This run uses the ASAP7 PDK with modified .lib files. The gates' delay, capacitance and power values were changed, so the results differ from those of the original ASAP7. The other PDK files (.lef, .gds, wire RC) are unchanged.

--- config.mk ---
export PLATFORM = asap7
export DESIGN_NAME = sel_mux_pipe
export DESIGN_NICKNAME = d
export VERILOG_FILES = /design/src/rtl/sel_mux_pipe.sv
export SDC_FILE = /design/constraint.sdc
export NUM_CORES = 1
export LEC_CHECK = 0
export BC_NLDM_LIB_FILES = /design/modified/asap7sc7p5t_AO_RVT_FF_nldm_211120.lib /design/modified/asap7sc7p5t_INVBUF_RVT_FF_nldm_220122.lib /design/modified/asap7sc7p5t_OA_RVT_FF_nldm_211120.lib /design/modified/asap7sc7p5t_SIMPLE_RVT_FF_nldm_211120.lib /design/modified/asap7sc7p5t_SEQ_RVT_FF_nldm_220123.lib
export BUFFER_PORTS_ARGS = -buffer_cell BUFx2_ASAP7_75t_R
export CAP_MARGIN = 20
export CORE_AREA = 0.8 0.8 4.9 5.1
export CORNER = BC
export CTS_CLUSTER_SIZE = 40
export DETAILED_ROUTE_END_ITERATION = 10
export DIE_AREA = 0 0 5.7 5.9
export PLACE_DENSITY_LB_ADDON = 0.05
export SLEW_MARGIN = 10
export SYNTH_ARGS = -nofsm -noshare
export SYNTH_HDL_FRONTEND = slang
export SYNTH_SLANG_ARGS = --single-unit
--- constraint.sdc ---
# times in ps, capacitances in fF
create_clock -name clk -period 260 [get_ports clk]
set_input_delay 13 -clock clk [delete_from_list [all_inputs] [get_ports clk]]
set_output_delay 13 -clock clk [all_outputs]
set_load 2 [all_outputs]
--- src/rtl/sel_mux_pipe.sv ---
// N-to-1 operand multiplexer with a registered valid/ready output stage.
// Optional saturating out-of-range select counter: define SEL_MUX_ERR_COUNT_EN.
module sel_mux_pipe #(
  parameter  int WIDTH   = 5,
  parameter  int N_IN    = 3,
  parameter  int COUNT_W = 8,
  localparam int SEL_W   = (N_IN > 2) ? $clog2(N_IN) : 1
) (
  input  logic                  clk,
  input  logic                  rst,
  input  logic [N_IN*WIDTH-1:0] in_bus,
  input  logic [SEL_W-1:0]      sel,
  input  logic                  in_valid,
  output logic                  in_ready,
  output logic [WIDTH-1:0]      out_data,
  output logic                  out_sel_err,
  output logic                  out_valid,
  input  logic                  out_ready,
  output logic [COUNT_W-1:0]    err_count
);

  // One extra bit so N_IN itself is representable when it is a power of two.
  localparam logic [SEL_W:0] N_IN_EXT = (SEL_W + 1)'(N_IN);

  logic             accept;
  logic [SEL_W:0]   sel_ext;
  logic             sel_oob;
  logic [WIDTH-1:0] mux_data;

  // Handshake: a word moves when valid && ready on the same rising edge.
  // in_ready depends only on the output register and out_ready, never on
  // in_valid; a held word stays stable while out_valid && !out_ready.
  assign in_ready = !out_valid || out_ready;
  assign accept   = in_valid && in_ready;

  assign sel_ext = {1'b0, sel};
  assign sel_oob = (sel_ext >= N_IN_EXT);

  always_comb begin
    mux_data = '0;
    for (int k = 0; k < N_IN; k++) begin
      if (sel_ext == (SEL_W + 1)'(k)) mux_data = in_bus[k*WIDTH +: WIDTH];
    end
  end

  always_ff @(posedge clk or posedge rst) begin
    if (rst) begin
      out_valid   <= 1'b0;
      out_data    <= '0;
      out_sel_err <= 1'b0;
    end else if (accept) begin
      out_valid   <= 1'b1;
      out_data    <= mux_data;
      out_sel_err <= sel_oob;
    end else if (out_ready) begin
      out_valid   <= 1'b0;
    end
  end

`ifdef SEL_MUX_ERR_COUNT_EN
  logic [COUNT_W-1:0] err_q;

  // Saturates at all-ones; only reset clears it.
  always_ff @(posedge clk or posedge rst) begin
    if (rst) begin
      err_q <= '0;
    end else if (accept && sel_oob && (err_q != {COUNT_W{1'b1}})) begin
      err_q <= err_q + COUNT_W'(1);
    end
  end

  assign err_count = err_q;
`else
  assign err_count = '0;
`endif

endmodule

--- asap7_excerpts/config.mk ---
# From asap7/config.mk (excerpt)
# A value set with ?= is a default, which the design's own settings replace.
export DONT_USE_CELLS          = *x1p*_ASAP7* *xp*_ASAP7*
export DONT_USE_CELLS          += SDF* ICG*
export IO_PLACER_H             ?= M4
export IO_PLACER_V             ?= M5
export PLACE_DENSITY ?= 0.60
export MIN_ROUTING_LAYER       ?= M2
export MIN_CLK_ROUTING_LAYER   ?= M4
export MAX_ROUTING_LAYER       ?= M7
--- asap7_excerpts/tech.lef ---
# From asap7/lef/asap7_tech_1x_201209.lef (excerpt)
LAYER M1
  TYPE ROUTING ;
  DIRECTION VERTICAL ;
  PITCH 0.036 ;
  WIDTH 0.018 ;
END M1
LAYER M2
  TYPE ROUTING ;
  DIRECTION HORIZONTAL ;
  WIDTH 0.018 ;
  PITCH 0.045 0.036 ;
END M2
LAYER M3
  TYPE ROUTING ;
  DIRECTION VERTICAL ;
  PITCH 0.036 ;
  WIDTH 0.018 ;
END M3
LAYER M4
  TYPE ROUTING ;
  DIRECTION HORIZONTAL ;
  PITCH 0.048 ;
  WIDTH 0.024 ;
END M4
LAYER M5
  TYPE ROUTING ;
  DIRECTION VERTICAL ;
  PITCH 0.048 ;
  WIDTH 0.024 ;
END M5
LAYER M6
  TYPE ROUTING ;
  DIRECTION HORIZONTAL ;
  PITCH 0.064 ;
  WIDTH 0.032 ;
END M6
LAYER M7
  TYPE ROUTING ;
  DIRECTION VERTICAL ;
  PITCH 0.064 ;
  WIDTH 0.032 ;
  TYPE ROUTING ;
  DIRECTION VERTICAL ;
END M7
# From asap7/lef/asap7sc7p5t_28_R_1x_220121a.lef (excerpt)
SITE asap7sc7p5t
  CLASS CORE ;
  SIZE 0.054 BY 0.270 ;
END asap7sc7p5t
--- asap7_excerpts/setRC.tcl ---
# From asap7/setRC.tcl (excerpt)
# kohm/um and fF/um, for estimates until the routed wires are extracted.
set_layer_rc -layer M2 -resistance 4.62311E-02 -capacitance 1.84542E-01
set_layer_rc -layer M3 -resistance 3.63251E-02 -capacitance 1.53955E-01
set_layer_rc -layer M4 -resistance 2.03083E-02 -capacitance 1.89434E-01
set_layer_rc -layer M5 -resistance 1.93005E-02 -capacitance 1.71593E-01
set_layer_rc -layer M6 -resistance 1.18619E-02 -capacitance 1.76146E-01
set_layer_rc -layer M7 -resistance 1.25311E-02 -capacitance 1.47030E-01
set_wire_rc -signal -resistance 3.23151E-02 -capacitance 1.73323E-01
set_wire_rc -clock -resistance 5.13971E-02 -capacitance 1.44549E-01
--- asap7_excerpts/modified/cells.lib ---
/* modified .lib (not the original values) */
/* An excerpt, not the whole library; the values are the modified ones that the flow read. It holds,
   for a selection of cell families, the type with the most total area after synthesis of the first
   run. It also covers part of the worst setup path after synthesis of the first run. Some of that
   path's arcs have their delay table, with only the index points near the path's slews and loads.
   Of an arc's conditions, only those that set its delay on the path are kept. The other tables are
   samples, cut to their first index points. All files have the units and conditions of the first.
   Everything else is left out. */
/* /design/modified/asap7sc7p5t_AO_RVT_FF_nldm_211120.lib (modified) */
library (asap7sc7p5t_AO_RVT_FF_nldm_211120) {
  delay_model : table_lookup;
  capacitive_load_unit (1,ff);
  leakage_power_unit : "1pW";
  time_unit : "1ps";
  voltage_unit : "1V";
  input_threshold_pct_fall : 50;
  input_threshold_pct_rise : 50;
  nom_voltage : 0.77;
  output_threshold_pct_fall : 50;
  output_threshold_pct_rise : 50;
  slew_lower_threshold_pct_fall : 10;
  slew_lower_threshold_pct_rise : 10;
  slew_upper_threshold_pct_fall : 90;
  slew_upper_threshold_pct_rise : 90;
  lu_table_template (delay_template_7x7_x1) {
    variable_1 : input_net_transition;
    variable_2 : total_output_net_capacitance;
  }
  power_lut_template (power_template_7x7_x1) {
    variable_1 : input_transition_time;
    variable_2 : total_output_net_capacitance;
  }
  cell (AO21x1_ASAP7_75t_R) {
    area : 0.08748;
    leakage_power () {
      value : 90.2166;
    }
    pin (Y) {
      direction : output;
      function : "(A1 * A2) + (B)";
      timing () {
        related_pin : "B";
        timing_sense : positive_unate;
        timing_type : combinational;
        when : "(!A1 * A2)";
        cell_rise (delay_template_7x7_x1) {
          index_1 ("5, 10, 20");
          index_2 ("0.72, 1.44, 2.88");
          values ( \
            "6.61952, 7.98573, 10.4932", \
            "7.57235, 8.92058, 11.4359", \
            "8.93011, 10.3062, 12.8467" \
          );
        }
      }
      internal_power () {
        related_pin : "B";
        when : "(!A1 * !A2)";
        rise_power (power_template_7x7_x1) {
          index_1 ("5, 10");
          index_2 ("0.72, 1.44");
          values ( \
            "0.186844, 0.195635", \
            "0.177873, 0.185106" \
          );
        }
      }
    }
    pin (A1) {
      direction : input;
      capacitance : 0.688209;
    }
    pin (A2) {
      direction : input;
      capacitance : 0.703932;
    }
    pin (B) {
      direction : input;
      capacitance : 0.704254;
    }
  }
}
/* /design/modified/asap7sc7p5t_INVBUF_RVT_FF_nldm_220122.lib (modified) */
library (asap7sc7p5t_INVBUF_RVT_FF_nldm_211120) {
  lu_table_template (delay_template_7x7_x1) {
    variable_1 : input_net_transition;
    variable_2 : total_output_net_capacitance;
  }
  power_lut_template (power_template_7x7_x1) {
    variable_1 : input_transition_time;
    variable_2 : total_output_net_capacitance;
  }
  cell (BUFx2_ASAP7_75t_R) {
    area : 0.0729;
    leakage_power () {
      value : 99.1556;
    }
    pin (Y) {
      direction : output;
      function : "A";
      internal_power () {
        related_pin : "A";
        rise_power (power_template_7x7_x1) {
          index_1 ("5, 10, 20");
          index_2 ("1.44, 2.88");
          values ( \
            "0.308671, 0.322757", \
            "0.299431, 0.311697", \
            "0.291587, 0.300156" \
          );
        }
      }
    }
    pin (A) {
      direction : input;
      capacitance : 0.611665;
    }
  }
  cell (BUFx6f_ASAP7_75t_R) {
    area : 0.1458;
    pin (Y) {
      direction : output;
      function : "A";
      timing () {
        related_pin : "A";
        timing_sense : positive_unate;
        timing_type : combinational;
        cell_fall (delay_template_7x7_x1) {
          index_1 ("5, 10");
          index_2 ("5.76, 11.52");
          values ( \
            "8.50752, 10.2616", \
            "9.58982, 11.3568" \
          );
        }
      }
    }
    pin (A) {
      direction : input;
      capacitance : 1.41315;
    }
  }
  cell (INVx1_ASAP7_75t_R) {
    area : 0.04374;
    leakage_power () {
      value : 47.2935;
    }
    pin (Y) {
      direction : output;
      function : "!A";
      timing () {
        related_pin : "A";
        timing_sense : negative_unate;
        timing_type : combinational;
        cell_rise (delay_template_7x7_x1) {
          index_1 ("5, 10");
          index_2 ("0.72, 1.44, 2.88");
          values ( \
            "3.80956, 5.2581, 8.09456", \
            "4.89367, 6.49158, 9.31527" \
          );
        }
      }
    }
    pin (A) {
      direction : input;
      capacitance : 0.793111;
    }
  }
}
/* /design/modified/asap7sc7p5t_OA_RVT_FF_nldm_211120.lib (modified) */
library (asap7sc7p5t_OA_RVT_FF_nldm_211120) {
  lu_table_template (delay_template_7x7_x1) {
    variable_1 : input_net_transition;
    variable_2 : total_output_net_capacitance;
  }
  cell (OA21x2_ASAP7_75t_R) {
    area : 0.10206;
    leakage_power () {
      value : 178.773;
    }
    pin (Y) {
      direction : output;
      function : "(A1 * B) + (A2 * B)";
      timing () {
        related_pin : "A2";
        timing_sense : positive_unate;
        timing_type : combinational;
        cell_rise (delay_template_7x7_x1) {
          index_1 ("5, 10");
          index_2 ("1.44, 2.88");
          values ( \
            "13.3886, 15.6233", \
            "14.6015, 16.8358" \
          );
        }
      }
    }
    pin (A1) {
      direction : input;
      capacitance : 0.810048;
    }
    pin (A2) {
      direction : input;
      capacitance : 0.849522;
    }
    pin (B) {
      direction : input;
      capacitance : 0.833581;
    }
  }
}
/* /design/modified/asap7sc7p5t_SIMPLE_RVT_FF_nldm_211120.lib (modified) */
library (asap7sc7p5t_SIMPLE_RVT_FF_nldm_250407) {
  lu_table_template (delay_template_7x7) {
    variable_1 : input_net_transition;
    variable_2 : total_output_net_capacitance;
  }
  cell (AND2x2_ASAP7_75t_R) {
    area : 0.08748;
    cell_leakage_power : 73.1116;
    leakage_power () {
      value : 73.1116;
    }
    pin (Y) {
      direction : output;
      function : "(A * B)";
      timing () {
        related_pin : "A";
        timing_sense : positive_unate;
        timing_type : combinational;
        cell_rise (delay_template_7x7) {
          index_1 ("5, 10, 20");
          index_2 ("1.44, 2.88");
          values ( \
            "12.9006, 15.1096", \
            "13.7617, 15.9686", \
            "15.2984, 17.517" \
          );
        }
      }
    }
    pin (A) {
      direction : input;
      capacitance : 0.684288;
    }
    pin (B) {
      direction : input;
      capacitance : 0.698183;
    }
  }
  cell (NAND2x2_ASAP7_75t_R) {
    area : 0.1458;
    cell_leakage_power : 148.968;
    leakage_power () {
      value : 148.968;
    }
    pin (Y) {
      direction : output;
      function : "(!A) + (!B)";
      timing () {
        related_pin : "B";
        timing_sense : negative_unate;
        timing_type : combinational;
        cell_rise (delay_template_7x7) {
          index_1 ("5, 10");
          index_2 ("5.76, 11.52");
          values ( \
            "7.83285, 12.7057", \
            "8.85245, 13.7578" \
          );
        }
      }
    }
    pin (A) {
      direction : input;
      capacitance : 2.16206;
    }
    pin (B) {
      direction : input;
      capacitance : 2.28841;
    }
  }
  cell (NOR2x1_ASAP7_75t_R) {
    area : 0.08748;
    cell_leakage_power : 62.3871;
    leakage_power () {
      value : 62.3871;
    }
    pin (Y) {
      direction : output;
      function : "(!A * !B)";
      timing () {
        related_pin : "A";
        timing_sense : negative_unate;
        timing_type : combinational;
        cell_rise (delay_template_7x7) {
          index_1 ("5, 10");
          index_2 ("0.72, 1.44, 2.88");
          values ( \
            "4.1873, 5.35312, 7.6333", \
            "4.93943, 6.14246, 8.43404" \
          );
        }
      }
    }
    pin (A) {
      direction : input;
      capacitance : 1.27464;
    }
    pin (B) {
      direction : input;
      capacitance : 1.2919;
    }
  }
  cell (OR2x2_ASAP7_75t_R) {
    area : 0.08748;
    cell_leakage_power : 82.2352;
    leakage_power () {
      value : 82.2352;
    }
    pin (Y) {
      direction : output;
      function : "(A) + (B)";
      timing () {
        related_pin : "B";
        timing_sense : positive_unate;
        timing_type : combinational;
        cell_fall (delay_template_7x7) {
          index_1 ("10, 20");
          index_2 ("1.44, 2.88");
          values ( \
            "18.4243, 20.974", \
            "21.5747, 24.1101" \
          );
        }
      }
    }
    pin (A) {
      direction : input;
      capacitance : 0.562637;
    }
    pin (B) {
      direction : input;
      capacitance : 0.560601;
    }
  }
  cell (TIEHIx1_ASAP7_75t_R) {
    area : 0.04374;
    cell_leakage_power : 1.05511;
    leakage_power () {
      value : 1.05511;
    }
    pin (H) {
      direction : output;
      function : "1";
    }
  }
}
/* /design/modified/asap7sc7p5t_SEQ_RVT_FF_nldm_220123.lib (modified) */
library (asap7sc7p5t_SEQ_RVT_FF_nldm_220123) {
  lu_table_template (delay_template_7x7) {
    variable_1 : input_net_transition;
    variable_2 : total_output_net_capacitance;
  }
  power_lut_template (passive_power_template_7x1) {
    variable_1 : input_transition_time;
  }
  cell (DFFASRHQNx1_ASAP7_75t_R) {
    area : 0.37908;
    leakage_power () {
      value : 265.033;
    }
    pin (QN) {
      direction : output;
      function : "IQN";
      timing () {
        related_pin : "CLK";
        timing_sense : non_unate;
        timing_type : rising_edge;
        cell_fall (delay_template_7x7) {
          index_1 ("5, 10");
          index_2 ("0.72, 1.44, 2.88");
          values ( \
            "21.5482, 23.86, 27.5864", \
            "22.4522, 24.767, 28.4938" \
          );
        }
      }
    }
    pin (CLK) {
      direction : input;
      capacitance : 0.654098;
      internal_power () {
        when : "(!D * !RESETN * !SETN * !QN)";
        rise_power (passive_power_template_7x1) {
          index_1 ("5, 10, 20");
          values ( \
            "0.37464, 0.369219, 0.363969" \
          );
        }
      }
    }
    pin (D) {
      direction : input;
      capacitance : 0.810458;
    }
    pin (RESETN) {
      direction : input;
      capacitance : 1.04378;
    }
    pin (SETN) {
      direction : input;
      capacitance : 1.5138;
    }
    ff (IQN,IQNN) {
      clear : "!SETN";
      clocked_on : "CLK";
      next_state : "!D";
      preset : "!RESETN";
    }
  }
}
The following results are with the modified .lib, not the original.
==> Use of the excerpt's cells after synthesis of the first run <==
{ "synth_cell_usage": {"columns": ["cell_type", "count", "area_um2"], "rows": [
  ["DFFASRHQNx1", 7, 2.654],
  ["AO21x1", 8, 0.700],
  ["BUFx2", 8, 0.583],
  ["INVx1", 11, 0.481],
  ["AND2x2", 4, 0.350],
  ["OA21x2", 3, 0.306],
  ["BUFx6f", 1, 0.146],
  ["NAND2x2", 1, 0.146],
  ["NOR2x1", 1, 0.087],
  ["OR2x2", 1, 0.087],
  ["TIEHIx1", 1, 0.044],
  ["other types (6)", 11, 1.400],
  ["total", 57, 6.984]
]} }

==> Slew, load and delay along the worst setup path after synthesis of the first run <==
Ideal clock, no wire load.
{ "synth_path_start": {"path_kind": "flip-flop to flip-flop", "launch_clock_arrival_ps": 0.0} }
{ "synth_arcs": {"columns": ["cell_type", "arc", "edges", "input_transition_ps", "output_load_fF", "cell_delay_ps"], "rows": [
  ["DFFASRHQNx1", "CLK to QN", "rise to fall", 0.0, 1.35, 22.7],
  ["OR2x2", "B to Y", "fall to fall", 10.9, 1.41, 18.7],
  ["BUFx6f", "A to Y", "fall to fall", 8.3, 8.09, 9.9],
  ["NAND2x2", "B to Y", "fall to rise", 6.6, 7.83, 9.9],
  ["AO21x1", "B to Y", "rise to rise", 17.8, 0.85, 8.9],
  ["OA21x2", "A2 to Y", "rise to rise", 5.4, 0.81, 12.5]
]} }
{ "synth_path_end": {"t_arrival_ps": 82.6, "required_time_ps": 251.4, "path_slack_ps": 168.8} }

The following results are with the modified .lib, not the original.
==> results.sh, run 1 <==
export IMPL_grt_usage_pct=5.09
export IMPL_m3_length_um=56
export IMPL_htree_levels=1
export IMPL_cts_resized=0
export IMPL_start_util_pct=42.6
export IMPL_dpl_cell_count=119
export IMPL_clock_tree_root_cell="BUFx2"
export IMPL_nFillCells=114
export IMPL_drt_iter0_markers=1
export IMPL_rows=15
export IMPL_route_m4_wl_um=9
export IMPL_worst_ep_arrival_time_ps=107
export IMPL_grt_start_max_net_pins=9
export IMPL_wl_m2_um=51
export IMPL_gp_congestion=0.485
export IMPL_status="finished clean"
export IMPL_maxCapViolations=0
export IMPL_clkSlewWorstSetupHoldPaths_ps=8
export IMPL_drcViolationCount=0
export IMPL_wl_per_cell_um=1.04
export IMPL_async_flop_share_pct=100
export IMPL_overflow=0
export IMPL_finalSetupTns_ps=0
export IMPL_worstSetupStartpointType="flop"
export IMPL_cts_hold_buf=0
export IMPL_power_density_nw_per_um2=15400
export IMPL_io_buffers=28
export IMPL_insertedDiodeCount=0
export IMPL_final_hold_violation_count=0
export IMPL_ys_warn_count=1
export IMPL_cp_max_fo=8
export IMPL_hpwl_um=120
export IMPL_max_slew_margin_pct=87.9
export IMPL_hold_class="input pin to flop"
export IMPL_syn_area_per_cell_um2=0.123
export IMPL_period_minus_slack_ps=98.2
export IMPL_crit_type="flop to flop"
export IMPL_fmax_ghz=10.2
export IMPL_synth_cell_types=17
export IMPL_fin_cells=123
export IMPL_endpoint_kind="flop"
export IMPL_crit_required_ps=269
export IMPL_numClockSinks=7
export IMPL_drt_vias_per_instance=4.40
export IMPL_worstMarginPinSlew_ps=38.8
export IMPL_finClkSkew_ps=0.939
export IMPL_synth_seq_cells=7
export IMPL_ir_drop_mv=2.88
export IMPL_yosys_area_top_type_share_pct=38.0
export IMPL_syn_area_um2=6.98
export IMPL_synth_area_leaders="DFFASRHQNx1, AO21x1, BUFx2"
export IMPL_detail_route_antenna_nets=0
export IMPL_p_leak_nw=4.94
export IMPL_routed_wl_um=128
export IMPL_fp_dieH_um=5.90
export IMPL_finalNetCount=115
export IMPL_reg2reg_setup_slack_ps=162
export IMPL_io_pins=37
export IMPL_ys_top_cells_by_count="INVx1, AO21x1, BUFx2"
export IMPL_synth_main_ff_cell="DFFASRHQNx1"
export IMPL_grt_pass1_vias=581
export IMPL_dieArea_um2=33.6
export IMPL_fp_coreArea_um2=16.4
export IMPL_vias=541
export IMPL_die_w_um=5.70
export IMPL_areaGrowthSynthToFinish_pct=44.0
export IMPL_drive_above_1_share_pct=45.2
export IMPL_cts_tree="done"
export IMPL_insertion_delay_ps=18
export IMPL_synth_seq_area_share_pct=38.0
export IMPL_cts_setup_buffers=0
export IMPL_netlist_instances=57
export IMPL_final_period_utilization_pct=37.8
export IMPL_cts_max_path_buffers=2
export IMPL_rsz0062_at_grt="false"
export IMPL_cts_buffers=3
export IMPL_firstDrtPassIters=2
export IMPL_setup_viol=0
export IMPL_final_max_slew_viol_count=0
export IMPL_grt_pass1_wl_um=212
export IMPL_synth_top_area_cell="DFFASRHQNx1"
export IMPL_synthMostInstantiatedCell="INVx1"
-- state kept, by name, summed over array words and instances (netlist names) --
register     flops
out_valid        1
out_data         5
out_sel_err      1
-- where the power goes --
group	internal (W)	switching, W	total (W)
Combinational	0.0000289	0.0000237	0.0000526
Sequential	0.0000477	0.00000361	0.0000513
Clock	0.0000337	0.0000171	0.0000508
Total	0.000110	0.0000444	0.000155
-- layer usage --
layer	vias up	share of wire, %	GRT usage (%)
M6	0	0	0
M5	0	8.6	4.73
M4	17	7.0	1.23
M1	233	-	-
M2	251	40	9.32
M3	40	44	9.96
M7	-	0	0
-- through the flow --
stage	util, %	total power, W	worst slack (ps)	instance area, µm²	hold WS, ps
after floorplan	-	0.0000888	169	7.55	13.7
after global placement	59.4	0.000104	164	9.74	23.5
after detailed placement	59.4	0.000105	163	9.74	23.7
after CTS	61.3	0.000155	162	10.1	5.25
after global routing	61.3	0.000160	160	10.1	5.37
final	61.3	0.000155	162	10.1	5.29
-- final timing paths --
kind / startpoint / end / cells past startpoint
max in group asynchronous: rst / out_data[2] / 2
min in group asynchronous: rst / out_sel_err / 2
worst min register to register: out_data[1] / out_data[1] / 1
worst max-delay path: out_valid / out_data[4] / 4
worst min-delay path: in_bus[11] / out_data[1] / 3
worst max register to register: out_valid / out_data[4] / 4
-- logic make-up after synthesis --
logic type             synth area share (%)
DFF                                    38.0
and+or+nand+nor                        10.9
other                                  1.25
buffers and inverters                  17.3
AOI/OAI and AO/OA                      32.6
-- layout make-up --
cell class / instances / area, µm² / area share (%)
multi-input cells: 28 / 3.03 / 30.1
repair buffers: 28 / 2.04 / 20.3
clock buffers: 4 / 0.321 / 3.19
well taps: 30 / 0.875 / 8.70
flip-flops and latches: 7 / 2.65 / 26.4
inverters: 11 / 0.481 / 4.78
tie cells: 15 / 0.656 / 6.52
-- cells in the final DEF, fill, tap and decap left out --
cell type / count
BUFx2: 31
OR2x2: 1
OA211x2: 1
AO22x1: 3
TIEHIx1: 7
AOI221x1: 2
INVx1: 11
AOI21x1: 3
BUFx4: 1
NOR2x1: 1
TIELOx1: 8
DFFASRHQNx1: 7
NAND2x1: 1
OA21x2: 3
NAND2x2: 1
AND2x2: 4
AO21x1: 8
-- worst max-delay path, stage by stage (launching register included) --
cell and delay, ps:
DFFASRHQNx1 25, OR2x2 28, NAND2x2 14, AO21x1 9, OA21x2 13
No activity file was read; power rests on OpenSTA's default activity.
==> inputs of run 2 (changes only) <==
--- a/config.mk
+++ b/config.mk
@@ -5,14 +5,15 @@
 export SDC_FILE = /design/constraint.sdc
 export NUM_CORES = 1
 export LEC_CHECK = 0
+export ABC_AREA = 1
 export BC_NLDM_LIB_FILES = /design/modified/asap7sc7p5t_AO_RVT_FF_nldm_211120.lib /design/modified/asap7sc7p5t_INVBUF_RVT_FF_nldm_220122.lib /design/modified/asap7sc7p5t_OA_RVT_FF_nldm_211120.lib /design/modified/asap7sc7p5t_SIMPLE_RVT_FF_nldm_211120.lib /design/modified/asap7sc7p5t_SEQ_RVT_FF_nldm_220123.lib
 export BUFFER_PORTS_ARGS = -buffer_cell BUFx2_ASAP7_75t_R
 export CAP_MARGIN = 20
-export CORE_AREA = 0.8 0.8 4.9 5.1
+export CORE_MARGIN = 0.75
+export CORE_UTILIZATION = 42
 export CORNER = BC
 export CTS_CLUSTER_SIZE = 40
 export DETAILED_ROUTE_END_ITERATION = 10
-export DIE_AREA = 0 0 5.7 5.9
 export PLACE_DENSITY_LB_ADDON = 0.05
 export SLEW_MARGIN = 10
 export SYNTH_ARGS = -nofsm -noshare
==> constraint.sdc (replaced) <==
# times in ps, capacitances in fF
create_clock -name clk -period 80 [get_ports clk]
set_input_delay 4 -clock clk [delete_from_list [all_inputs] [get_ports clk]]
set_output_delay 4 -clock clk [all_outputs]
set_load 2 [all_outputs]
The following results are with the modified .lib, not the original.
==> results.sh, run 2 <==
export IMPL_status="finished clean"
export IMPL_min_to="out_data[0]"
export IMPL_areaGrowthSynthToFinish_pct=33.0
export IMPL_grt_start_max_net_pins=9
export IMPL_finalSetupTns_ps=0
export IMPL_grt_pass1_vias=768
export IMPL_dpl_cell_area_um2=12.6
export IMPL_path_cells="INVx2 -> NAND2x2 -> BUFx2"
export IMPL_cts_max_path_buffers=2
export IMPL_total_power_w=0.000546
export IMPL_endpoint_kind="primary output"
export IMPL_holdPathStages=5
export IMPL_max_stage_delay_ps=28
export IMPL_synth_cell_types=16
export IMPL_setup_viol=0
export IMPL_worst_ep_arrival_time_ps=70
export IMPL_io_pins=37
export IMPL_crit_path_top_delay_cell="DFFASRHQNx1"
export IMPL_final_hold_violation_count=0
export IMPL_io_buffers=28
export IMPL_rows=17
export IMPL_max_slew_margin_pct=87.6
export IMPL_cts_buffers=3
export IMPL_finClkSkew_ps=0.912
export IMPL_ir_drop_mv=13.3
export IMPL_drt_vias_per_instance=4.11
export IMPL_grt_pass1_wl_um=273
export IMPL_r2r_start="out_valid"
export IMPL_final_period_utilization_pct=92.7
export IMPL_ys_warn_count=1
export IMPL_grt_usage_pct=5.38
export IMPL_insertion_delay_ps=18
export IMPL_final_cell_area_um2=13.2
export IMPL_syn_area_um2=9.89
export IMPL_wl_per_cell_um=0.963
export IMPL_hold_class="input pin to flop"
export IMPL_netlist_instances=91
export IMPL_finalNetCount=152
export IMPL_fp_coreArea_um2=22.1
export IMPL_reg2reg_setup_slack_ps=7
export IMPL_dpl_cell_count=158
export IMPL_ys_top_cells_by_count="INVx1, NOR2x1, AOI21x1"
export IMPL_reg2reg_to="out_data[4]"
export IMPL_detail_route_antenna_nets=0
export IMPL_largest_reg_flops=5
export IMPL_async_flop_share_pct=100
export IMPL_crit_required_ps=76
export IMPL_overflow=0
export IMPL_layout_commonest_cell="BUFx2"
export IMPL_period_minus_slack_ps=74.2
export IMPL_cts_tree="done"
export IMPL_syn_area_per_cell_um2=0.109
export IMPL_synth_main_ff_cell="DFFASRHQNx1"
export IMPL_synth_top_area_cell="DFFASRHQNx1"
export IMPL_crit_type="flop to primary output"
export IMPL_fin_cells=164
export IMPL_gp_congestion=0.474
export IMPL_cp_max_fo=3
export IMPL_synth_area_leaders="DFFASRHQNx1, NOR2x1, AOI21x1"
export IMPL_power_density_nw_per_um2=41500
export IMPL_drt_iter0_markers=9
export IMPL_worstMarginPinSlew_ps=39.6
export IMPL_maxCapViolations=0
export IMPL_synth_seq_cells=7
export IMPL_clkSlewWorstSetupHoldPaths_ps=8
export IMPL_ff2ff_path_depth=5
export IMPL_start_util_pct=44.8
export IMPL_routed_wl_um=158
export IMPL_firstDrtPassIters=2
export IMPL_drcViolationCount=0
export IMPL_synth_seq_area_share_pct=26.8
export IMPL_dieArea_um2=40.3
export IMPL_drive_above_1_share_pct=33.1
export IMPL_clock_tree_root_cell="BUFx2"
export IMPL_min_from="in_bus[10]"
export IMPL_final_cell_mix="BUFx2, INVx1, NOR2x1"
export IMPL_final_max_slew_viol_count=0
export IMPL_vias=674
export IMPL_fmax_ghz=13.5
export IMPL_yosys_area_top_type_share_pct=26.8
export IMPL_hpwl_um=147
export IMPL_worstSetupStartpointType="flop"
export IMPL_insertedDiodeCount=0
export IMPL_rsz0062_at_grt="false"
export IMPL_numClockSinks=7
export IMPL_htree_levels=1
export IMPL_die_w_um=6.35
export IMPL_synthMostInstantiatedCell="INVx1"
export IMPL_top_register="out_data"
export IMPL_p_leak_nw=7.13
export IMPL_reg_largest_list="out_data x5, out_sel_err x1, out_valid x1"
export IMPL_fp_dieH_um=6.35
## run 2: changes by cell type in the layout (fill, tap and decap cells not counted), sizes merged, moves of 5 or more
cell / before / now
NOR2: 1 / 20
INV: 11 / 27
AO21: 8 / 1
AOI21: 3 / 10
BUF: 32 / 37
NOR3: 0 / 5
## run 2: area by class of cell
cell class | count | area [µm²]
Clock buffer | 4 | 0.321
Fill cell | 159 | 8.91
Inverter | 27 | 1.22
Multi-Input combinational cell | 44 | 4.78
Sequential cell | 7 | 2.65
Tap cell | 34 | 0.991
Tie cell | 15 | 0.656
Timing Repair Buffer | 33 | 2.52
## run 2: layer usage
metal	track usage, %	wire (µm)	up-vias	share of wire, %
M1	-	-	313	-
M2	8.31	58	303	37
M3	11.7	74	40	47
M4	1.87	11	18	7.0
M5	4.52	13	0	8.2
M6	0	0	0	0
M7	0	0	-	0
## run 2: metrics by stage
step	utilization [%]	setup WS, ps	hold WS, ps
floorplan	-	4.69	7.88
global route	59.6	2.77	2.93
global placement	57.2	10.5	15.9
detailed placement	57.2	9.81	15.9
finish	59.6	5.83	2.92
CTS	59.6	5.53	2.78
## run 2: worst max-delay path by stage
stage               from           to  slack (ps)  depth (start not counted)
3_3_place_gp   out_valid  out_data[0]          10                          4
5_1_grt        out_valid     in_ready           3                          3
4_1_cts        out_valid     in_ready           6                          3
6_report       out_valid     in_ready           6                          3
2_1_floorplan  out_valid  out_data[0]           5                          3
3_5_place_dp   out_valid  out_data[0]          10                          4
## run 2: cell families after synthesis
kind of cell           after synthesis  synth area share (%)
AND/OR/NAND/NOR                     32                  34.5
AO/OA/AOI/OAI                       12                  13.9
other                                2                 0.885
buffers and inverters               38                  23.9
flip-flops                           7                  26.8
## run 2: critical path: cells and delay by family, from the launching register on
family                 cells  cell delay (ps)
buffers and inverters      2               17
and+or+nand+nor            1                7
DFF                        1               28
## run 2: where the power goes
part | internal [W] | switching, W
Sequential | 0.000151 | 0.00000713
Combinational | 0.000101 | 0.000121
Clock | 0.000110 | 0.0000569
## run 2: timing repair
| item | CTS | global route |
|---|---|---|
| hold buffers | 1 | 0 |
| endpoints found under the hold margin | 7 | 0 |
| setup buffers | 1 | 0 |
| endpoints found under the setup margin | 1 | 0 |
| resized for setup | 0 | 0 |
==> inputs of run 3 (changes only) <==
--- a/config.mk
+++ b/config.mk
@@ -7,13 +7,15 @@
 export LEC_CHECK = 0
 export ABC_AREA = 1
 export BC_NLDM_LIB_FILES = /design/modified/asap7sc7p5t_AO_RVT_FF_nldm_211120.lib /design/modified/asap7sc7p5t_INVBUF_RVT_FF_nldm_220122.lib /design/modified/asap7sc7p5t_OA_RVT_FF_nldm_211120.lib /design/modified/asap7sc7p5t_SIMPLE_RVT_FF_nldm_211120.lib /design/modified/asap7sc7p5t_SEQ_RVT_FF_nldm_220123.lib
-export BUFFER_PORTS_ARGS = -buffer_cell BUFx2_ASAP7_75t_R
 export CAP_MARGIN = 20
+export CELL_PAD_IN_SITES_DETAIL_PLACEMENT = 0
+export CELL_PAD_IN_SITES_GLOBAL_PLACEMENT = 1
 export CORE_MARGIN = 0.75
-export CORE_UTILIZATION = 42
+export CORE_UTILIZATION = 39
 export CORNER = BC
 export CTS_CLUSTER_SIZE = 40
 export DETAILED_ROUTE_END_ITERATION = 10
+export DONT_BUFFER_PORTS = 1
 export PLACE_DENSITY_LB_ADDON = 0.05
 export SLEW_MARGIN = 10
 export SYNTH_ARGS = -nofsm -noshare
The following results are with the modified .lib, not the original.
==> results.sh, run 3 (synthesized netlist as in run 2, its figures left out) <==
export IMPL_status="finished clean"
export IMPL_numClockSinks=7
export IMPL_hold_class="input pin to flop"
export IMPL_setup_viol=0
export IMPL_start_util_pct=40.5
export IMPL_gp_congestion=0.468
export IMPL_place_ws_ps=7.55
export IMPL_firstDrtPassIters=2
export IMPL_htree_levels=1
export IMPL_fp_coreArea_um2=24.4
export IMPL_holdPathStages=5
export IMPL_finClkSkew_ps=1.12
export IMPL_postLayoutCoreUtil_pct=50.7
export IMPL_gr_usage_m3_pct=11.3
export IMPL_finalNetCount=142
export IMPL_rows=18
export IMPL_final_max_slew_viol_count=0
export IMPL_drcViolationCount=0
export IMPL_largest_reg_flops=5
export IMPL_insertedDiodeCount=0
export IMPL_routed_wl_um=166
export IMPL_areaGrowthSynthToFinish_pct=25.2
export IMPL_m3_length_um=77
export IMPL_final_period_utilization_pct=91.5
export IMPL_m2_usage_pct=9.46
export IMPL_cts_max_path_buffers=2
export IMPL_insertion_delay_ps=18
export IMPL_layout_commonest_cell="BUFx2"
export IMPL_fmax_ghz=13.7
export IMPL_wl_per_cell_um=1.06
export IMPL_worstSetupStartpointType="flop"
export IMPL_grtUsagem4_pct=2.32
export IMPL_grt_pass1_wl_um=290
export IMPL_die_w_um=6.53
export IMPL_rsz0062_at_grt="false"
export IMPL_grt_pass1_vias=761
export IMPL_p_leak_nw=6.56
export IMPL_route_m4_wl_um=20
export IMPL_power_density_nw_per_um2=41200
export IMPL_fp_dieH_um=6.53
export IMPL_clkSlewWorstSetupHoldPaths_ps=8
export IMPL_endpoint_kind="primary output"
export IMPL_grt_start_max_net_pins=8
export IMPL_reg_largest_list="out_data x5, out_sel_err x1, out_valid x1"
export IMPL_cp_max_fo=7
export IMPL_drive_above_1_share_pct=27.5
export IMPL_final_hold_violation_count=0
export IMPL_grt_usage_pct=5.52
export IMPL_hpwl_um=138
export IMPL_ir_drop_mv=12.9
export IMPL_nFillCells=168
export IMPL_dieArea_um2=42.7
export IMPL_drt_vias_per_instance=4.42
export IMPL_detail_route_antenna_nets=0
export IMPL_io_buffers=0
export IMPL_worstMarginPinSlew_ps=26.0
export IMPL_crit_required_ps=76
export IMPL_crit_type="flop to primary output"
export IMPL_grt_busiest_layer="M3"
export IMPL_vias=690
export IMPL_period_minus_slack_ps=73.2
export IMPL_overflow=0
export IMPL_worst_slack_ps=6.83
export IMPL_cts_buffers=3
export IMPL_ff2ff_path_depth=4
export IMPL_worst_ep_arrival_time_ps=69
export IMPL_wl_m2_um=56
export IMPL_io_pins=37
export IMPL_multi_input_area_um2=4.78
export IMPL_cts_tree="done"
export IMPL_finalSetupTns_ps=0
export IMPL_final_cell_mix="BUFx2, INVx1, NOR2x1"
export IMPL_drt_iter0_markers=2
export IMPL_top_register="out_data"
export IMPL_clock_tree_root_cell="BUFx2"
export IMPL_maxCapViolations=0
export IMPL_seq_area_um2=2.65
export IMPL_max_slew_margin_pct=91.9
[run 3: worst max-delay path, cell delays in order, from the launching register on]
cell         delay [ps]
DFFASRHQNx1          28
INVx2                 9
NAND2x2              13
[run 3: power breakdown]
group / switching [W] / internal (W) / total, W / leakage [nW]
clock: 0.0000576 / 0.000110 / 0.000167 / 0.235
sequential: 0.00000696 / 0.000151 / 0.000158 / 1.16
combinational: 0.000111 / 0.0000730 / 0.000184 / 5.16
total: 0.000176 / 0.000334 / 0.000510 / 6.56
[run 3: metal layers]
layer  vias up  share of wire, %
M7           -                 0
M6           0                 0
M5           0               7.2
M4          18                12
M3          53                46
M2         326                34
M1         293                 -
[run 3: final timing paths]
check | from | to | slack, ps
setup / recovery | out_valid | in_ready | 7
hold / removal | sel[1] | out_data[2] | 0.9
setup reg to reg | out_valid | out_data[2] | 7
hold reg to reg | out_data[2] | out_data[2] | 32
max in group asynchronous | rst | out_data[2] | 67
min in group asynchronous | rst | out_data[3] | 5
[run 3: layout make-up]
type	count	share of cell area [%]
clock buffers	4	2.59
inverters	27	9.89
multi-input cells	44	38.6
flip-flops and latches	7	21.4
well taps	36	8.48
tie cells	15	5.30
repair buffers	23	13.7
[run 3: repair_timing]
item	CTS	global route
hold buffers	22	0
hold endpoints to repair	14	0
resized for setup	0	0
setup buffers	0	0
[run 3: per-stage QoR]
stage	instance area [µm²]	std cells	hold WS [ps]	power, W
final	12.4	156	0.911	0.000510
after global routing	12.4	156	1.76	0.000528
after CTS	12.4	156	0.670	0.000515
after detailed placement	10.5	130	6.93	0.000304
after global placement	10.5	130	6.89	0.000302
after floorplan	10.5	104	7.88	0.000328
